===== src/rtl/fifo_pkg.sv =====
// Shared helpers for the parametrised synchronous FIFO: derived widths and
// the elaboration-time legality test for the parameter set.
package fifo_pkg;

    // Pointer width; a natural binary wrap of this width is the modulo-DEPTH wrap.
    function automatic int ptr_width(input int depth);
        return (depth > 1) ? $clog2(depth) : 1;
    endfunction

    // Occupancy width, wide enough to hold DEPTH itself.
    function automatic int cnt_width(input int depth);
        return $clog2(depth) + 1;
    endfunction

    function automatic bit params_ok(input int data_w, input int depth,
                                     input int af_thresh, input int ae_thresh);
        return (data_w >= 1) && (depth >= 2) && ((depth & (depth - 1)) == 0) &&
               (af_thresh >= 1) && (af_thresh <= depth) &&
               (ae_thresh >= 0) && (ae_thresh < af_thresh);
    endfunction

endpackage


===== src/rtl/fifo_ram.sv =====
// Simple dual-port storage: synchronous write, registered read with enable.
// The read register is the FIFO's data output, so it alone carries a reset.
module fifo_ram
    import fifo_pkg::*;
#(
    parameter  int DATA_W = 8,
    parameter  int DEPTH  = 64,
    localparam int AW     = ptr_width(DEPTH)
) (
    input  logic              clk,
    input  logic              rst,
    input  logic              we,
    input  logic [AW-1:0]     waddr,
    input  logic [DATA_W-1:0] wdata,
    input  logic              re,
    input  logic [AW-1:0]     raddr,
    output logic [DATA_W-1:0] rdata
);

    logic [DATA_W-1:0] mem_r [DEPTH];
    logic [DATA_W-1:0] rdata_r;

    // Write port; contents are intentionally left unreset so this maps to block RAM.
    always_ff @(posedge clk) begin
        if (we) begin
            mem_r[waddr] <= wdata;
        end
    end

    // Registered read port; holds its value whenever no read is enabled.
    always_ff @(posedge clk) begin
        if (rst) begin
            rdata_r <= {DATA_W{1'b0}};
        end else if (re) begin
            rdata_r <= mem_r[raddr];
        end
    end

    assign rdata = rdata_r;

endmodule


===== src/rtl/sync_fifo_param.sv =====
// Single-clock parametrised FIFO with threshold flags, sticky error flags,
// synchronous flush and write-through-read when full.
module sync_fifo_param
    import fifo_pkg::*;
#(
    parameter  int DATA_W    = 8,
    parameter  int DEPTH     = 64,
    parameter  int AF_THRESH = 60,
    parameter  int AE_THRESH = 4,
    localparam int AW        = ptr_width(DEPTH),
    localparam int CW        = cnt_width(DEPTH)
) (
    input  logic              clk,
    input  logic              rst,
    input  logic              wr_en,
    input  logic [DATA_W-1:0] buf_in,
    input  logic              rd_en,
    output logic [DATA_W-1:0] buf_out,
    input  logic              flush,
    input  logic              err_clr,
    output logic              buf_empty,
    output logic              buf_full,
    output logic              almost_empty,
    output logic              almost_full,
    output logic              overflow,
    output logic              underflow,
    output logic [CW-1:0]     fifo_counter
);

    if (!params_ok(DATA_W, DEPTH, AF_THRESH, AE_THRESH)) begin : g_bad_params
        $error("sync_fifo_param: illegal DATA_W/DEPTH/AF_THRESH/AE_THRESH combination");
    end

    localparam logic [CW-1:0] CNT_ZERO = {CW{1'b0}};
    localparam logic [CW-1:0] CNT_ONE  = {{(CW-1){1'b0}}, 1'b1};
    localparam logic [CW-1:0] CNT_FULL = CW'(DEPTH);
    localparam logic [CW-1:0] CNT_AF   = CW'(AF_THRESH);
    localparam logic [CW-1:0] CNT_AE   = CW'(AE_THRESH);
    localparam logic [AW-1:0] PTR_ZERO = {AW{1'b0}};
    localparam logic [AW-1:0] PTR_ONE  = {{(AW-1){1'b0}}, 1'b1};

    logic [AW-1:0] wr_ptr_r, rd_ptr_r;
    logic [CW-1:0] count_r, count_nxt_s;
    logic          empty_r, full_r, ae_r, af_r, ovf_r, udf_r;
    logic          rd_acc_s, wr_acc_s, ram_we_s, ram_re_s, ovf_set_s, udf_set_s;

    // Accept decisions use the flags registered at the start of the cycle.
    always_comb begin
        rd_acc_s  = rd_en & ~empty_r;
        wr_acc_s  = wr_en & (~full_r | rd_acc_s);
        ram_we_s  = wr_acc_s & ~flush & ~rst;
        ram_re_s  = rd_acc_s & ~flush;
        ovf_set_s = wr_en & ~wr_acc_s & ~flush;
        udf_set_s = rd_en & ~rd_acc_s & ~flush;
        if (flush) begin
            count_nxt_s = CNT_ZERO;
        end else if (wr_acc_s && !rd_acc_s) begin
            count_nxt_s = count_r + CNT_ONE;
        end else if (rd_acc_s && !wr_acc_s) begin
            count_nxt_s = count_r - CNT_ONE;
        end else begin
            count_nxt_s = count_r;
        end
    end

    // Pointers, occupancy and status flags; flags come from the next count.
    always_ff @(posedge clk) begin
        if (rst) begin
            wr_ptr_r <= PTR_ZERO;
            rd_ptr_r <= PTR_ZERO;
            count_r  <= CNT_ZERO;
            empty_r  <= 1'b1;
            full_r   <= 1'b0;
            ae_r     <= 1'b1;
            af_r     <= 1'b0;
        end else begin
            if (flush) begin
                wr_ptr_r <= PTR_ZERO;
                rd_ptr_r <= PTR_ZERO;
            end else begin
                if (wr_acc_s) wr_ptr_r <= wr_ptr_r + PTR_ONE;
                if (rd_acc_s) rd_ptr_r <= rd_ptr_r + PTR_ONE;
            end
            count_r <= count_nxt_s;
            empty_r <= (count_nxt_s == CNT_ZERO);
            full_r  <= (count_nxt_s == CNT_FULL);
            ae_r    <= (count_nxt_s <= CNT_AE);
            af_r    <= (count_nxt_s >= CNT_AF);
        end
    end

    // Sticky error flags; a same-cycle clear beats a set.
    always_ff @(posedge clk) begin
        if (rst || err_clr) begin
            ovf_r <= 1'b0;
            udf_r <= 1'b0;
        end else begin
            if (ovf_set_s) ovf_r <= 1'b1;
            if (udf_set_s) udf_r <= 1'b1;
        end
    end

    fifo_ram #(
        .DATA_W (DATA_W),
        .DEPTH  (DEPTH)
    ) u_ram (
        .clk   (clk),
        .rst   (rst),
        .we    (ram_we_s),
        .waddr (wr_ptr_r),
        .wdata (buf_in),
        .re    (ram_re_s),
        .raddr (rd_ptr_r),
        .rdata (buf_out)
    );

    assign fifo_counter = count_r;
    assign buf_empty    = empty_r;
    assign buf_full     = full_r;
    assign almost_empty = ae_r;
    assign almost_full  = af_r;
    assign overflow     = ovf_r;
    assign underflow    = udf_r;

endmodule


===== config.mk =====
export PLATFORM = ihp-sg13g2
export DESIGN_NAME = sync_fifo_param
export DESIGN_NICKNAME = d
export VERILOG_FILES = /design/src/rtl/fifo_pkg.sv /design/src/rtl/fifo_ram.sv /design/src/rtl/sync_fifo_param.sv
export SDC_FILE = /design/constraint.sdc
export NUM_CORES = 1
export LEC_CHECK = 0
export BUFFER_PORTS_ARGS = -buffer_cell sg13g2_buf_2
export CELL_PAD_IN_SITES_DETAIL_PLACEMENT = 1
export CELL_PAD_IN_SITES_GLOBAL_PLACEMENT = 2
export CORE_MARGIN = 20
export CORE_UTILIZATION = 43
export CTS_CLUSTER_SIZE = 8
export DETAILED_ROUTE_END_ITERATION = 8
export GPL_TIMING_DRIVEN = 0
export PLACE_DENSITY_LB_ADDON = 0.12
export SLEW_MARGIN = 20
export SYNTH_ARGS = -nofsm -noshare
export SYNTH_HDL_FRONTEND = slang
export SYNTH_SLANG_ARGS = --single-unit
export TNS_END_PERCENT = 50

===== constraint.sdc =====
create_clock -name clk -period 1.35 [get_ports clk]
set_input_delay 0.135 -clock clk [delete_from_list [all_inputs] [get_ports clk]]
set_output_delay 0.135 -clock clk [all_outputs]
set_load 0.01 [all_outputs]

==> results of run 1 <==
how the worst min path moves through the flow:
stage / endpoint / slack (ns) / cells past startpoint
floorplan: overflow / 0.19 / 1
global placement: underflow / 0.27 / 2
detailed placement: underflow / 0.27 / 2
CTS: underflow / 0.0003 / 4
global route: underflow / 0.008 / 4
finish: u_ram.mem_r[34][4] / 0.04 / 2
sequential cells by signal (all words and copies together), names as in the netlist:
| signal | count |
|---|---|
| u_ram.mem_r | 512 |
| u_ram.rdata | 8 |
| fifo_counter | 7 |
| rd_ptr_r | 6 |
| wr_ptr_r | 6 |
| almost_empty | 1 |
| almost_full | 1 |
| buf_empty | 1 |
| buf_full | 1 |
| overflow | 1 |
| underflow | 1 |
routing by layer:
layer,global-route usage (%),routed length (µm)
Metal5,0.0638,250
Metal3,21.4,63100
Metal2,28.3,66700
Metal4,0.596,3230
power by group:
group	total [mW]	switching, mW	internal (mW)
clock network	15.7	5.20	10.5
registers	22.2	0.0632	22.1
logic	1.29	0.798	0.494
final cells by class:
| class | instances | share of cell area [%] |
|---|---|---|
| clock inverter | 1 | 0.00883 |
| multi-input combinational | 1093 | 31.0 |
| sequential | 545 | 43.3 |
| clock buffer | 98 | 7.21 |
| timing repair buffer | 231 | 6.06 |
| tie | 545 | 6.42 |
| inverter | 10 | 0.150 |
| buffer | 208 | 5.80 |
cells in the mapped netlist (3+ instances only):
master / instances / area (µm²)
sg13g2_nor4_1: 21 / 229
sg13g2_inv_1: 8 / 43.5
sg13g2_xor2_1: 5 / 72.6
sg13g2_nand3_1: 20 / 181
sg13g2_a21o_1: 3 / 38.1
sg13g2_nand4_1: 10 / 109
sg13g2_a22oi_1: 6 / 65.1
sg13g2_buf_2: 46 / 417
sg13g2_nor2b_1: 12 / 109
sg13g2_a21oi_1: 13 / 118
sg13g2_nor4_2: 6 / 131
sg13g2_or2_1: 10 / 90.7
sg13g2_and2_1: 9 / 81.6
sg13g2_nor3_2: 4 / 65.3
sg13g2_buf_4: 76 / 1100
sg13g2_o21ai_1: 22 / 200
sg13g2_a221oi_1: 3 / 43.5
sg13g2_mux4_1: 110 / 4190
sg13g2_xnor2_1: 10 / 145
sg13g2_buf_1: 79 / 573
sg13g2_nor2_1: 123 / 893
sg13g2_buf_8: 14 / 330
sg13g2_and3_1: 5 / 63.5
sg13g2_nand2b_1: 20 / 181
sg13g2_nor3_1: 17 / 154
sg13g2_mux2_1: 605 / 11000
sg13g2_nand2_1: 52 / 377
sg13g2_dfrbpq_1: 545 / 26700
cell families (layout without fill, tap and decap cells):
group,Yosys count,count (layout),synth area share (%)
other,1,545,0.0152
AOI/OAI and AO/OA,47,47,0.971
and+or+nand+nor,316,316,5.76
buffers and inverters,225,548,5.19
xor gates and xnor gates,15,15,0.456
muxes,715,715,31.7
DFF,545,545,55.9
timing repair:
action | CTS | global route
hold buffers | 7 | 0
setup buffers | 50 | 42
gates cloned | 0 | 0
pin swaps | 44 | 29
resized for setup | 385 | 94
endpoints found under the setup margin | 536 | 532
endpoints found under the hold margin | 11 | 0
==> results.py, run 1 <==
metrics = {
    "floorplanning": {
        "coreArea_um2": 110000,
        "die_area_um2": 139000,
        "tapCellCount": 0,
        "rows": 87,
        "die_width_um": 373,
        "io-pin-count": 35,
        "die_h_um": 373,
        "start_util_pct": 43.6,
    },
    "finish": {
        "final_net_count": 2734,
        "areaGrowthSynthToFinish_pct": 29.0,
        "final_cell_area_excluding_filler_cells_um2": 61600,
        "mostFrequentLayoutCells": "sg13g2_mux2_1, sg13g2_tiehi, sg13g2_dfrbpq_1",
        "finalNonFillerCells": 2731,
        "mostFrequentLayoutCell": "sg13g2_mux2_1",
        "insertedDiodeCount": 0,
        "post_route_cells_drive_above_1_share_pct": 18.2,
        "regArea_um2": 26700,
        "multi_input_area_um2": 19100,
        "final_core_util_pct": 56.3,
        "num-fill-cells": 6105,
    },
    "routing": {
        "routed-via-count": 16900,
        "drt-pass1-iter-count": 5,
        "post_drt_wl_per_cell_um": 48.8,
        "drt.antenna.violating_nets": 0,
        "post_drt_via_cell_ratio": 6.21,
        "route.final.wire_length_um": 133000,
        "route.detailed.drc": 0,
        "drt_iter0_markers": 868,
    },
    "worst_setup_path": {
        "critical_path_required_ns": 1.56,
        "cp-end-kind": "flop",
        "reg2reg_setup_slack_ns": -0.32,
        "critPathArrivalTime_ns": 1.88,
        "reg2reg_from": "rd_ptr_r[0]",
        "setup.worst_path.start": "rd_ptr_r[0]",
        "r2r_end": "u_ram.rdata[3]",
        "max_stage_delay_ns": 0.28,
        "critPathTopFamily": "multiplexers",
        "wp_depth": 9,
        "worst_setup_path_endpoint": "u_ram.rdata[3]",
        "path_max_fanout": 8,
        "timing.critical_path.buf_inv": 4,
        "timing.critical_path.from_type": "flop",
        "critical_path.cell_chain": "buf_8 -> buf_16 -> buf_8 -> buf_16 -> mux4_1 -> mux4_1 -> mux2_2 -> nor4_2 -> nor4_2",
        "crit_type": "flop to flop",
        "worst_r2r_path_depth": 9,
        "timing.critical_path.slowest_stage_cell": "sg13g2_mux4_1",
    },
    "pwr": {
        "max-vdd-ir-drop_uv": 14300,
        "report.power.total_mw": 39.2,
        "power-per-cell-area_nw_per_um2": 636,
        "leakagePower_nw": 3300,
    },
    "yosys": {
        "syn_avg_cell_area_um2": 25.6,
        "combined_area_of_all_synthesized_cells_um2": 47800,
        "synth_cells": 1864,
        "seq_area_frac_synth_pct": 55.9,
        "ys_ff_latch": 545,
        "most_instantiated_flip_flop_cell_in_the_synthesis_netlist": "sg13g2_dfrbpq_1",
        "yosysWarningCount": 1,
        "synth.lib_cells_used.distinct": 35,
    },
    "grt": {
        "first_global_vias": 18400,
        "maximum_number_of_pins_on_one_net_before_global_route_repair": 17,
        "grt_remaining_overflow": 0,
        "grt_antenna_before_repair": 0,
        "wire_length_of_the_first_global_routing_pass_um": 181000,
        "grt_use_total_pct": 12.4,
    },
    "cts": {
        "numCtsBuffers": 86,
        "tritoncts": "built",
        "clk_pin_slew_ns": 0.03,
        "tritoncts_num_sinks": 545,
        "worst_skew_pair.late_latency_ns": 0.35,
        "max-clock-path-buffers": 3,
        "clk_root_buffer_cell": "sg13g2_buf_16",
        "clock_tree.htree_level_count": 4,
    },
    "sta": {
        "fanout_violations": 1,
        "worst_slew_pin_slew_ns": 0.475,
        "time_the_worst_path_needs_with_i_o_delays_and_setup_ns": 1.67,
        "setup-violations-final": 489,
        "report.final.hold_viol_count": 0,
        "fin_hold_ws_ns": 0.0374,
        "layout_setup_ws_ns": -0.318,
        "clock_skew_ns": 0.0123,
        "grt_setup_unrepaired": "true",
        "period_share_pct": 124,
        "fmax_mhz": 599,
        "setup_tns_ns": -60.14,
        "finalMaxSlewViolations": 0,
        "slew_headroom_pct": 81.1,
    },
    "placed_design": {
        "place_worst_setup_slack_ns": -1.99,
        "detailedPlacementHpwl_um": 100000,
        "routabilityCongestion": 0.473,
        "placedInstanceArea_um2": 52800,
        "port-buffer-count": 25,
        "post-place-cells": 2545,
    },
    "outcome": {
        "failed_checks": "max-fanout violations, negative setup slack",
        "outcome": "finished, violations left",
    },
    "min_path": {
        "hold_path_class": "primary input to flop",
        "worst_hold_startpoint": "buf_in[4]",
    },
    "job": {
        "cap_viol_max_count": 0,
    },
}
Note: power is estimated with default switching activity, not from simulation.
==> run 2, diff against run 1 <==
--- a/config.mk
+++ b/config.mk
@@ -12,7 +12,6 @@
 export CORE_UTILIZATION = 43
 export CTS_CLUSTER_SIZE = 8
 export DETAILED_ROUTE_END_ITERATION = 8
-export GPL_TIMING_DRIVEN = 0
 export PLACE_DENSITY_LB_ADDON = 0.12
 export SLEW_MARGIN = 20
 export SYNTH_ARGS = -nofsm -noshare
==> run 2 against run 1 <==
Against the previous run: global-route usage is 2.6 points lower; sequential power hardly changed; critical path depth is 1 lower; routed wire length is 22% lower; worst hold slack better by 0.024 ns; flip-flop and latch count stayed put; clock-buffer cell count stayed put; the flow still finishes with violations (max-fanout violations, negative setup slack); power is 0.69% lower; sequential share of layout area is 1.1 points higher; core utilization is 1.4 points lower; combinational power is 17% lower.
==> results.py, run 2 (same netlist as run 1, synthesis figures left out) <==
metrics = {
    "outcome": {
        "outcome": "finished, violations left",
        "failed_checks": "max-fanout violations, negative setup slack",
    },
    "worst_setup_path": {
        "max_stage_delay_ns": 0.32,
        "critPathArrivalTime_ns": 1.90,
        "timing.critical_path.buf_inv": 3,
        "crit_type": "flop to flop",
        "critPathTopFamily": "multiplexers",
        "timing.critical_path.from_type": "flop",
        "critical_path_required_ns": 1.57,
        "cpMostUsedCell": "sg13g2_buf_16",
        "cp-end-kind": "flop",
        "timing.critical_path.slowest_stage_cell": "sg13g2_nand4_1",
        "critical_path.cell_chain": "buf_16 -> buf_16 -> buf_16 -> mux4_1 -> mux4_1 -> nand3_1 -> nand4_1 -> a21o_1",
        "path_max_fanout": 6,
    },
    "sta": {
        "fmax_mhz": 596,
        "fanout_violations": 1,
        "worst_slew_pin_slew_ns": 0.400,
        "slew_headroom_pct": 84.1,
        "grt_setup_unrepaired": "true",
        "setup_tns_ns": -7.62,
        "fin_hold_ws_ns": 0.0617,
        "report.final.hold_viol_count": 0,
        "setup-violations-final": 218,
        "clock_skew_ns": 0.0149,
        "time_the_worst_path_needs_with_i_o_delays_and_setup_ns": 1.68,
        "finalMaxSlewViolations": 0,
        "period_share_pct": 124,
        "layout_setup_ws_ns": -0.328,
    },
    "grt": {
        "grt_antenna_before_repair": 1,
        "first_global_vias": 18300,
        "maximum_number_of_pins_on_one_net_before_global_route_repair": 17,
        "grt_use_total_pct": 9.79,
        "grt_remaining_overflow": 0,
        "wire_length_of_the_first_global_routing_pass_um": 152000,
    },
    "floorplanning": {
        "tapCellCount": 0,
        "die_area_um2": 139000,
        "io-pin-count": 35,
        "coreArea_um2": 110000,
        "die_h_um": 373,
        "rows": 87,
        "die_width_um": 373,
        "start_util_pct": 43.6,
    },
    "cts": {
        "max-clock-path-buffers": 3,
        "clk_pin_slew_ns": 0.03,
        "tritoncts_num_sinks": 545,
        "numCtsBuffers": 86,
        "worst_skew_pair.late_latency_ns": 0.34,
        "tritoncts": "built",
        "clk_root_buffer_cell": "sg13g2_buf_16",
        "clock_tree.htree_level_count": 4,
    },
    "finish": {
        "largest_register_ff_count": 512,
        "mostFrequentLayoutCell": "sg13g2_mux2_1",
        "post_route_cells_drive_above_1_share_pct": 17.2,
        "insertedDiodeCount": 0,
        "areaGrowthSynthToFinish_pct": 25.8,
        "num-fill-cells": 6228,
        "top_register": "u_ram.mem_r",
        "mostFrequentLayoutCells": "sg13g2_mux2_1, sg13g2_tiehi, sg13g2_dfrbpq_1",
        "final_net_count": 2728,
    },
    "job": {
        "cap_viol_max_count": 0,
    },
    "pwr": {
        "netSwitchingFraction_pct": 15.0,
        "combPwrFrac_pct": 2.8,
        "report.power.total_mw": 38.9,
        "max-vdd-ir-drop_uv": 24500,
        "sequential_share_of_power_pct": 57.0,
        "p_int_mw": 33.1,
        "switchingPower_mw": 5.83,
        "power-per-cell-area_nw_per_um2": 647,
        "clock_power_share_pct": 40.3,
        "leakagePower_nw": 3340,
    },
    "placed_design": {
        "routabilityCongestion": 0.459,
        "port-buffer-count": 34,
        "detailedPlacementHpwl_um": 76700,
    },
    "routing": {
        "drt_iter0_markers": 710,
        "post_drt_wl_per_cell_um": 38.3,
        "route.final.wire_length_um": 104000,
        "drt.antenna.violating_nets": 0,
        "routed-via-count": 16200,
        "post_drt_via_cell_ratio": 5.95,
        "route.detailed.drc": 0,
        "drt-pass1-iter-count": 5,
    },
    "min_path": {
        "hold_path_class": "primary input to flop",
    },
}
==> run 2: final cells by class <==
| cell class | count | area [µm²] | share of cell area, % |
|---|---|---|---|
| sequential | 545 | 26700 | 44.4 |
| multi-input combinational | 1093 | 19000 | 31.6 |
| timing repair buffer | 433 | 5930 | 9.85 |
| clock buffer | 98 | 4450 | 7.39 |
| tie | 545 | 3960 | 6.58 |
| inverter | 10 | 59.9 | 0.0996 |
| clock inverter | 1 | 5.44 | 0.00905 |
==> run 2: routing by layer <==
layer | track usage, % | vias up | routed length [µm]
Metal5 | 0 | - | 0
Metal4 | 0.0242 | 0 | 1260
Metal3 | 16.5 | 169 | 47900
Metal2 | 23.3 | 7641 | 55300
Metal1 | - | 8403 | -
==> run 2: timing repair <==
item | 4_1_cts | 5_1_grt
resized for setup | 81 | 97
endpoints found under the setup margin | 228 | 505
setup buffers | 15 | 19
hold buffers | 2 | 0
pin swaps | 16 | 36
endpoints found under the hold margin | 3 | 0
==> run 2: final timing paths <==
kind / cells after the start / endpoint / from / slack (ns)
min: 2 / u_ram.mem_r[33][2] / buf_in[2] / 0.06
max: 8 / u_ram.rdata[1] / rd_ptr_r[0] / -0.33
max reg2reg: 8 / u_ram.rdata[1] / rd_ptr_r[0] / -0.33
min reg2reg: 2 / overflow / overflow / 0.29
==> run 2: power by group through the flow <==
stage / registers [mW] / logic (mW) / clock network [mW]
finish: 22.2 / 1.07 / 15.7
global route: 22.2 / 1.18 / 16.5
CTS: 22.2 / 1.03 / 15.8
detailed placement: 22.3 / 0.993 / 0
global placement: 22.3 / 0.977 / 0
floorplan: 22.3 / 0.694 / 0
==> run 2: stage by stage <==
step | setup WS (ns) | cell area, µm² | std cells | utilization [%]
after global routing | -0.327 | 60100 | 2725 | 54.9
after CTS | -0.276 | 59500 | 2708 | 54.3
after detailed placement | -0.515 | 54200 | 2593 | 49.5
after global placement | -0.503 | 54200 | 2593 | 49.5
after floorplan | 0.0156 | 51700 | 2408 | -
final | -0.328 | 60100 | 2725 | 54.9
==> run 3, diff against run 2 <==
--- a/config.mk
+++ b/config.mk
@@ -8,8 +8,9 @@
 export BUFFER_PORTS_ARGS = -buffer_cell sg13g2_buf_2
 export CELL_PAD_IN_SITES_DETAIL_PLACEMENT = 1
 export CELL_PAD_IN_SITES_GLOBAL_PLACEMENT = 2
-export CORE_MARGIN = 20
-export CORE_UTILIZATION = 43
+export CORE_MARGIN = 30
+export CORE_UTILIZATION = 48
+export CTS_CLUSTER_DIAMETER = 40
 export CTS_CLUSTER_SIZE = 8
 export DETAILED_ROUTE_END_ITERATION = 8
 export PLACE_DENSITY_LB_ADDON = 0.12
==> constraint.sdc (replaced) <==
create_clock -name clk -period 1.6 [get_ports clk]
set_input_delay 0.16 -clock clk [delete_from_list [all_inputs] [get_ports clk]]
set_output_delay 0.16 -clock clk [all_outputs]
set_load 0.01 [all_outputs]
==> run 3 against run 2 <==
Against the previous run: the run still ends with max-fanout violations, negative setup slack unresolved; clock skew is 0.0015 ns lower; sequential share of layout area decreased by 2.2 points; sequential power is 16% lower; clock-buffer cell count increased by 95; non-clock buffer count shrank 62; worst hold slack worse by 0.014 ns; critical path depth did not move; global-route usage decreased by 0.27 points; final area rose by 5.3%; largest cell class unchanged.
==> results.py, run 3 (same netlist as run 1, synthesis figures left out) <==
metrics = {
    "floorplanning": {
        "die_h_um": 376,
        "tapCellCount": 0,
        "coreArea_um2": 98800,
        "start_util_pct": 48.4,
        "die_width_um": 376,
        "rows": 83,
        "io-pin-count": 35,
        "die_area_um2": 141000,
    },
    "worst_setup_path": {
        "crit_type": "flop to flop",
        "critical_path_required_ns": 1.88,
        "path_max_fanout": 5,
        "cp-end-kind": "flop",
        "critPathTopFamily": "multiplexers",
        "r2r_end": "u_ram.rdata[1]",
        "timing.critical_path.slowest_stage_cell": "sg13g2_nand4_1",
        "worst_r2r_path_depth": 8,
        "timing.critical_path.buf_inv": 3,
        "reg2reg_setup_slack_ns": -0.07,
        "max_stage_delay_ns": 0.34,
        "critPathArrivalTime_ns": 1.94,
        "timing.critical_path.from_type": "flop",
        "critical_path.cell_chain": "buf_8 -> buf_16 -> buf_16 -> mux4_1 -> mux4_1 -> nand3_1 -> nand4_1 -> a21o_1",
        "reg2reg_from": "rd_ptr_r[0]",
    },
    "grt": {
        "wire_length_of_the_first_global_routing_pass_um": 153000,
        "grt_remaining_overflow": 0,
        "first_global_vias": 18700,
        "grt_antenna_before_repair": 0,
        "grt_use_total_pct": 9.51,
        "maximum_number_of_pins_on_one_net_before_global_route_repair": 17,
    },
    "routing": {
        "post_drt_via_cell_ratio": 5.91,
        "post_drt_wl_per_cell_um": 37.1,
        "route.detailed.drc": 0,
        "routed-via-count": 16600,
        "drt.antenna.violating_nets": 0,
        "route.final.wire_length_um": 104000,
        "drt_iter0_markers": 690,
        "drt-pass1-iter-count": 4,
    },
    "cts": {
        "clock_tree.htree_level_count": 5,
        "clk_root_buffer_cell": "sg13g2_buf_16",
        "worst_skew_pair.late_latency_ns": 0.40,
        "tritoncts_num_sinks": 545,
        "tritoncts": "built",
        "max-clock-path-buffers": 4,
        "numCtsBuffers": 165,
        "clk_pin_slew_ns": 0.02,
    },
    "finish": {
        "insertedDiodeCount": 0,
        "areaGrowthSynthToFinish_pct": 32.4,
        "num-fill-cells": 5264,
        "post_route_cells_drive_above_1_share_pct": 17.2,
        "final_net_count": 2745,
        "finalNonFillerCells": 2811,
        "mostFrequentLayoutCells": "sg13g2_mux2_1, sg13g2_tiehi, sg13g2_dfrbpq_1",
        "largest_register_ff_count": 512,
        "final_core_util_pct": 64.1,
        "mostFrequentLayoutCell": "sg13g2_mux2_1",
        "top_register": "u_ram.mem_r",
    },
    "sta": {
        "slew_headroom_pct": 85.2,
        "time_the_worst_path_needs_with_i_o_delays_and_setup_ns": 1.67,
        "grt_setup_unrepaired": "true",
        "fmax_mhz": 600,
        "period_share_pct": 104,
        "report.final.hold_viol_count": 0,
        "fin_hold_ws_ns": 0.0477,
        "layout_setup_ws_ns": -0.0664,
        "setup_tns_ns": -0.110,
        "fanout_violations": 1,
        "worst_slew_pin_slew_ns": 0.371,
        "finalMaxSlewViolations": 0,
        "setup-violations-final": 3,
        "clock_skew_ns": 0.0134,
    },
    "pwr": {
        "power-per-cell-area_nw_per_um2": 677,
        "max-vdd-ir-drop_uv": 16100,
        "leakagePower_nw": 2530,
        "report.power.total_mw": 42.8,
    },
    "outcome": {
        "failed_checks": "max-fanout violations, negative setup slack",
        "outcome": "finished, violations left",
    },
    "placed_design": {
        "detailedPlacementHpwl_um": 74700,
        "routabilityCongestion": 0.479,
        "port-buffer-count": 34,
        "post-place-cells": 2540,
    },
    "job": {
        "cap_viol_max_count": 0,
    },
    "min_path": {
        "hold_path_class": "primary input to flop",
        "worst_hold_startpoint": "buf_in[1]",
        "timing.hold.worst_path_depth": 2,
        "min_to": "u_ram.mem_r[35][1]",
    },
}
==> run 3: cell count changes in the layout (fill, tap and decap cells not counted), moves of 6 or more <==
cell / previous run / this run
sg13g2_buf_1: 173 / 146
sg13g2_buf_16: 110 / 192
sg13g2_buf_2: 99 / 89
sg13g2_buf_4: 30 / 39
sg13g2_buf_8: 117 / 94
sg13g2_inv_1: 8 / 35
sg13g2_inv_2: 3 / 23
sg13g2_inv_4: 0 / 6
sg13g2_nand2_1: 29 / 50
sg13g2_nand2_2: 24 / 3
sg13g2_nor2_1: 78 / 122
sg13g2_nor2_2: 45 / 1
==> run 3: how the worst max path moves through the flow <==
stage	from	endpoint	slack (ns)	cells past startpoint
floorplan	rd_ptr_r[0]	u_ram.rdata[2]	0.27	8
detailed placement	rd_ptr_r[0]	u_ram.rdata[1]	-0.37	8
CTS	rd_ptr_r[0]	u_ram.rdata[1]	-0.05	8
global placement	rd_ptr_r[0]	u_ram.rdata[1]	-0.27	8
finish	rd_ptr_r[0]	u_ram.rdata[1]	-0.07	8
global route	buf_empty	u_ram.rdata[1]	-0.14	9
==> run 3: area by class of cell <==
cell class | instances | area, µm² | share of cell area, %
multi-input cells | 1093 | 18800 | 29.7
tie cells | 545 | 3960 | 6.25
clock inverters | 54 | 363 | 0.573
flip-flops and latches | 545 | 26700 | 42.2
repair buffers | 371 | 4930 | 7.79
clock buffers | 193 | 8490 | 13.4
inverters | 10 | 59.9 | 0.0946
==> run 3: repair_timing <==
action / in CTS / in global routing
hold buffers: 4 / 0
endpoints found under the setup margin: 8 / 163
resized for setup: 26 / 43
setup buffers: 8 / 13
pin swaps: 5 / 20
hold endpoints to repair: 4 / 0
==> run 3: power by group <==
| group | switching (mW) | internal, mW |
|---|---|---|
| clock | 6.10 | 17.1 |
| sequential | 0.0644 | 18.7 |
| combinational | 0.518 | 0.369 |
| total | 6.68 | 36.1 |
==> run 3: through the flow <==
stage	instance area, µm²	worst slack (ns)
4_1_cts	62900	-0.0505
3_3_place_gp	53700	-0.271
5_1_grt	63300	-0.140
6_report	63300	-0.0664
3_5_place_dp	53700	-0.368
2_1_floorplan	51700	0.266
==> run 3: per-layer routing <==
layer / wire length, µm / up-vias / track usage, %
Metal3: 46700 / 186 / 15.7
Metal2: 56200 / 7901 / 23.0
Metal4: 1450 / 0 / 0.0324
Metal5: 0 / - / 0
Metal1: - / 8537 / -
==> run 3: worst register-to-register path: stages (launching register included) <==
cell and delay (ns):
sg13g2_dfrbpq_2 0.24, sg13g2_buf_8 0.11, sg13g2_buf_16 0.07, sg13g2_buf_16 0.06
sg13g2_mux4_1 0.26, sg13g2_mux4_1 0.22, sg13g2_nand3_1 0.05, sg13g2_nand4_1 0.34
sg13g2_a21o_1 0.19
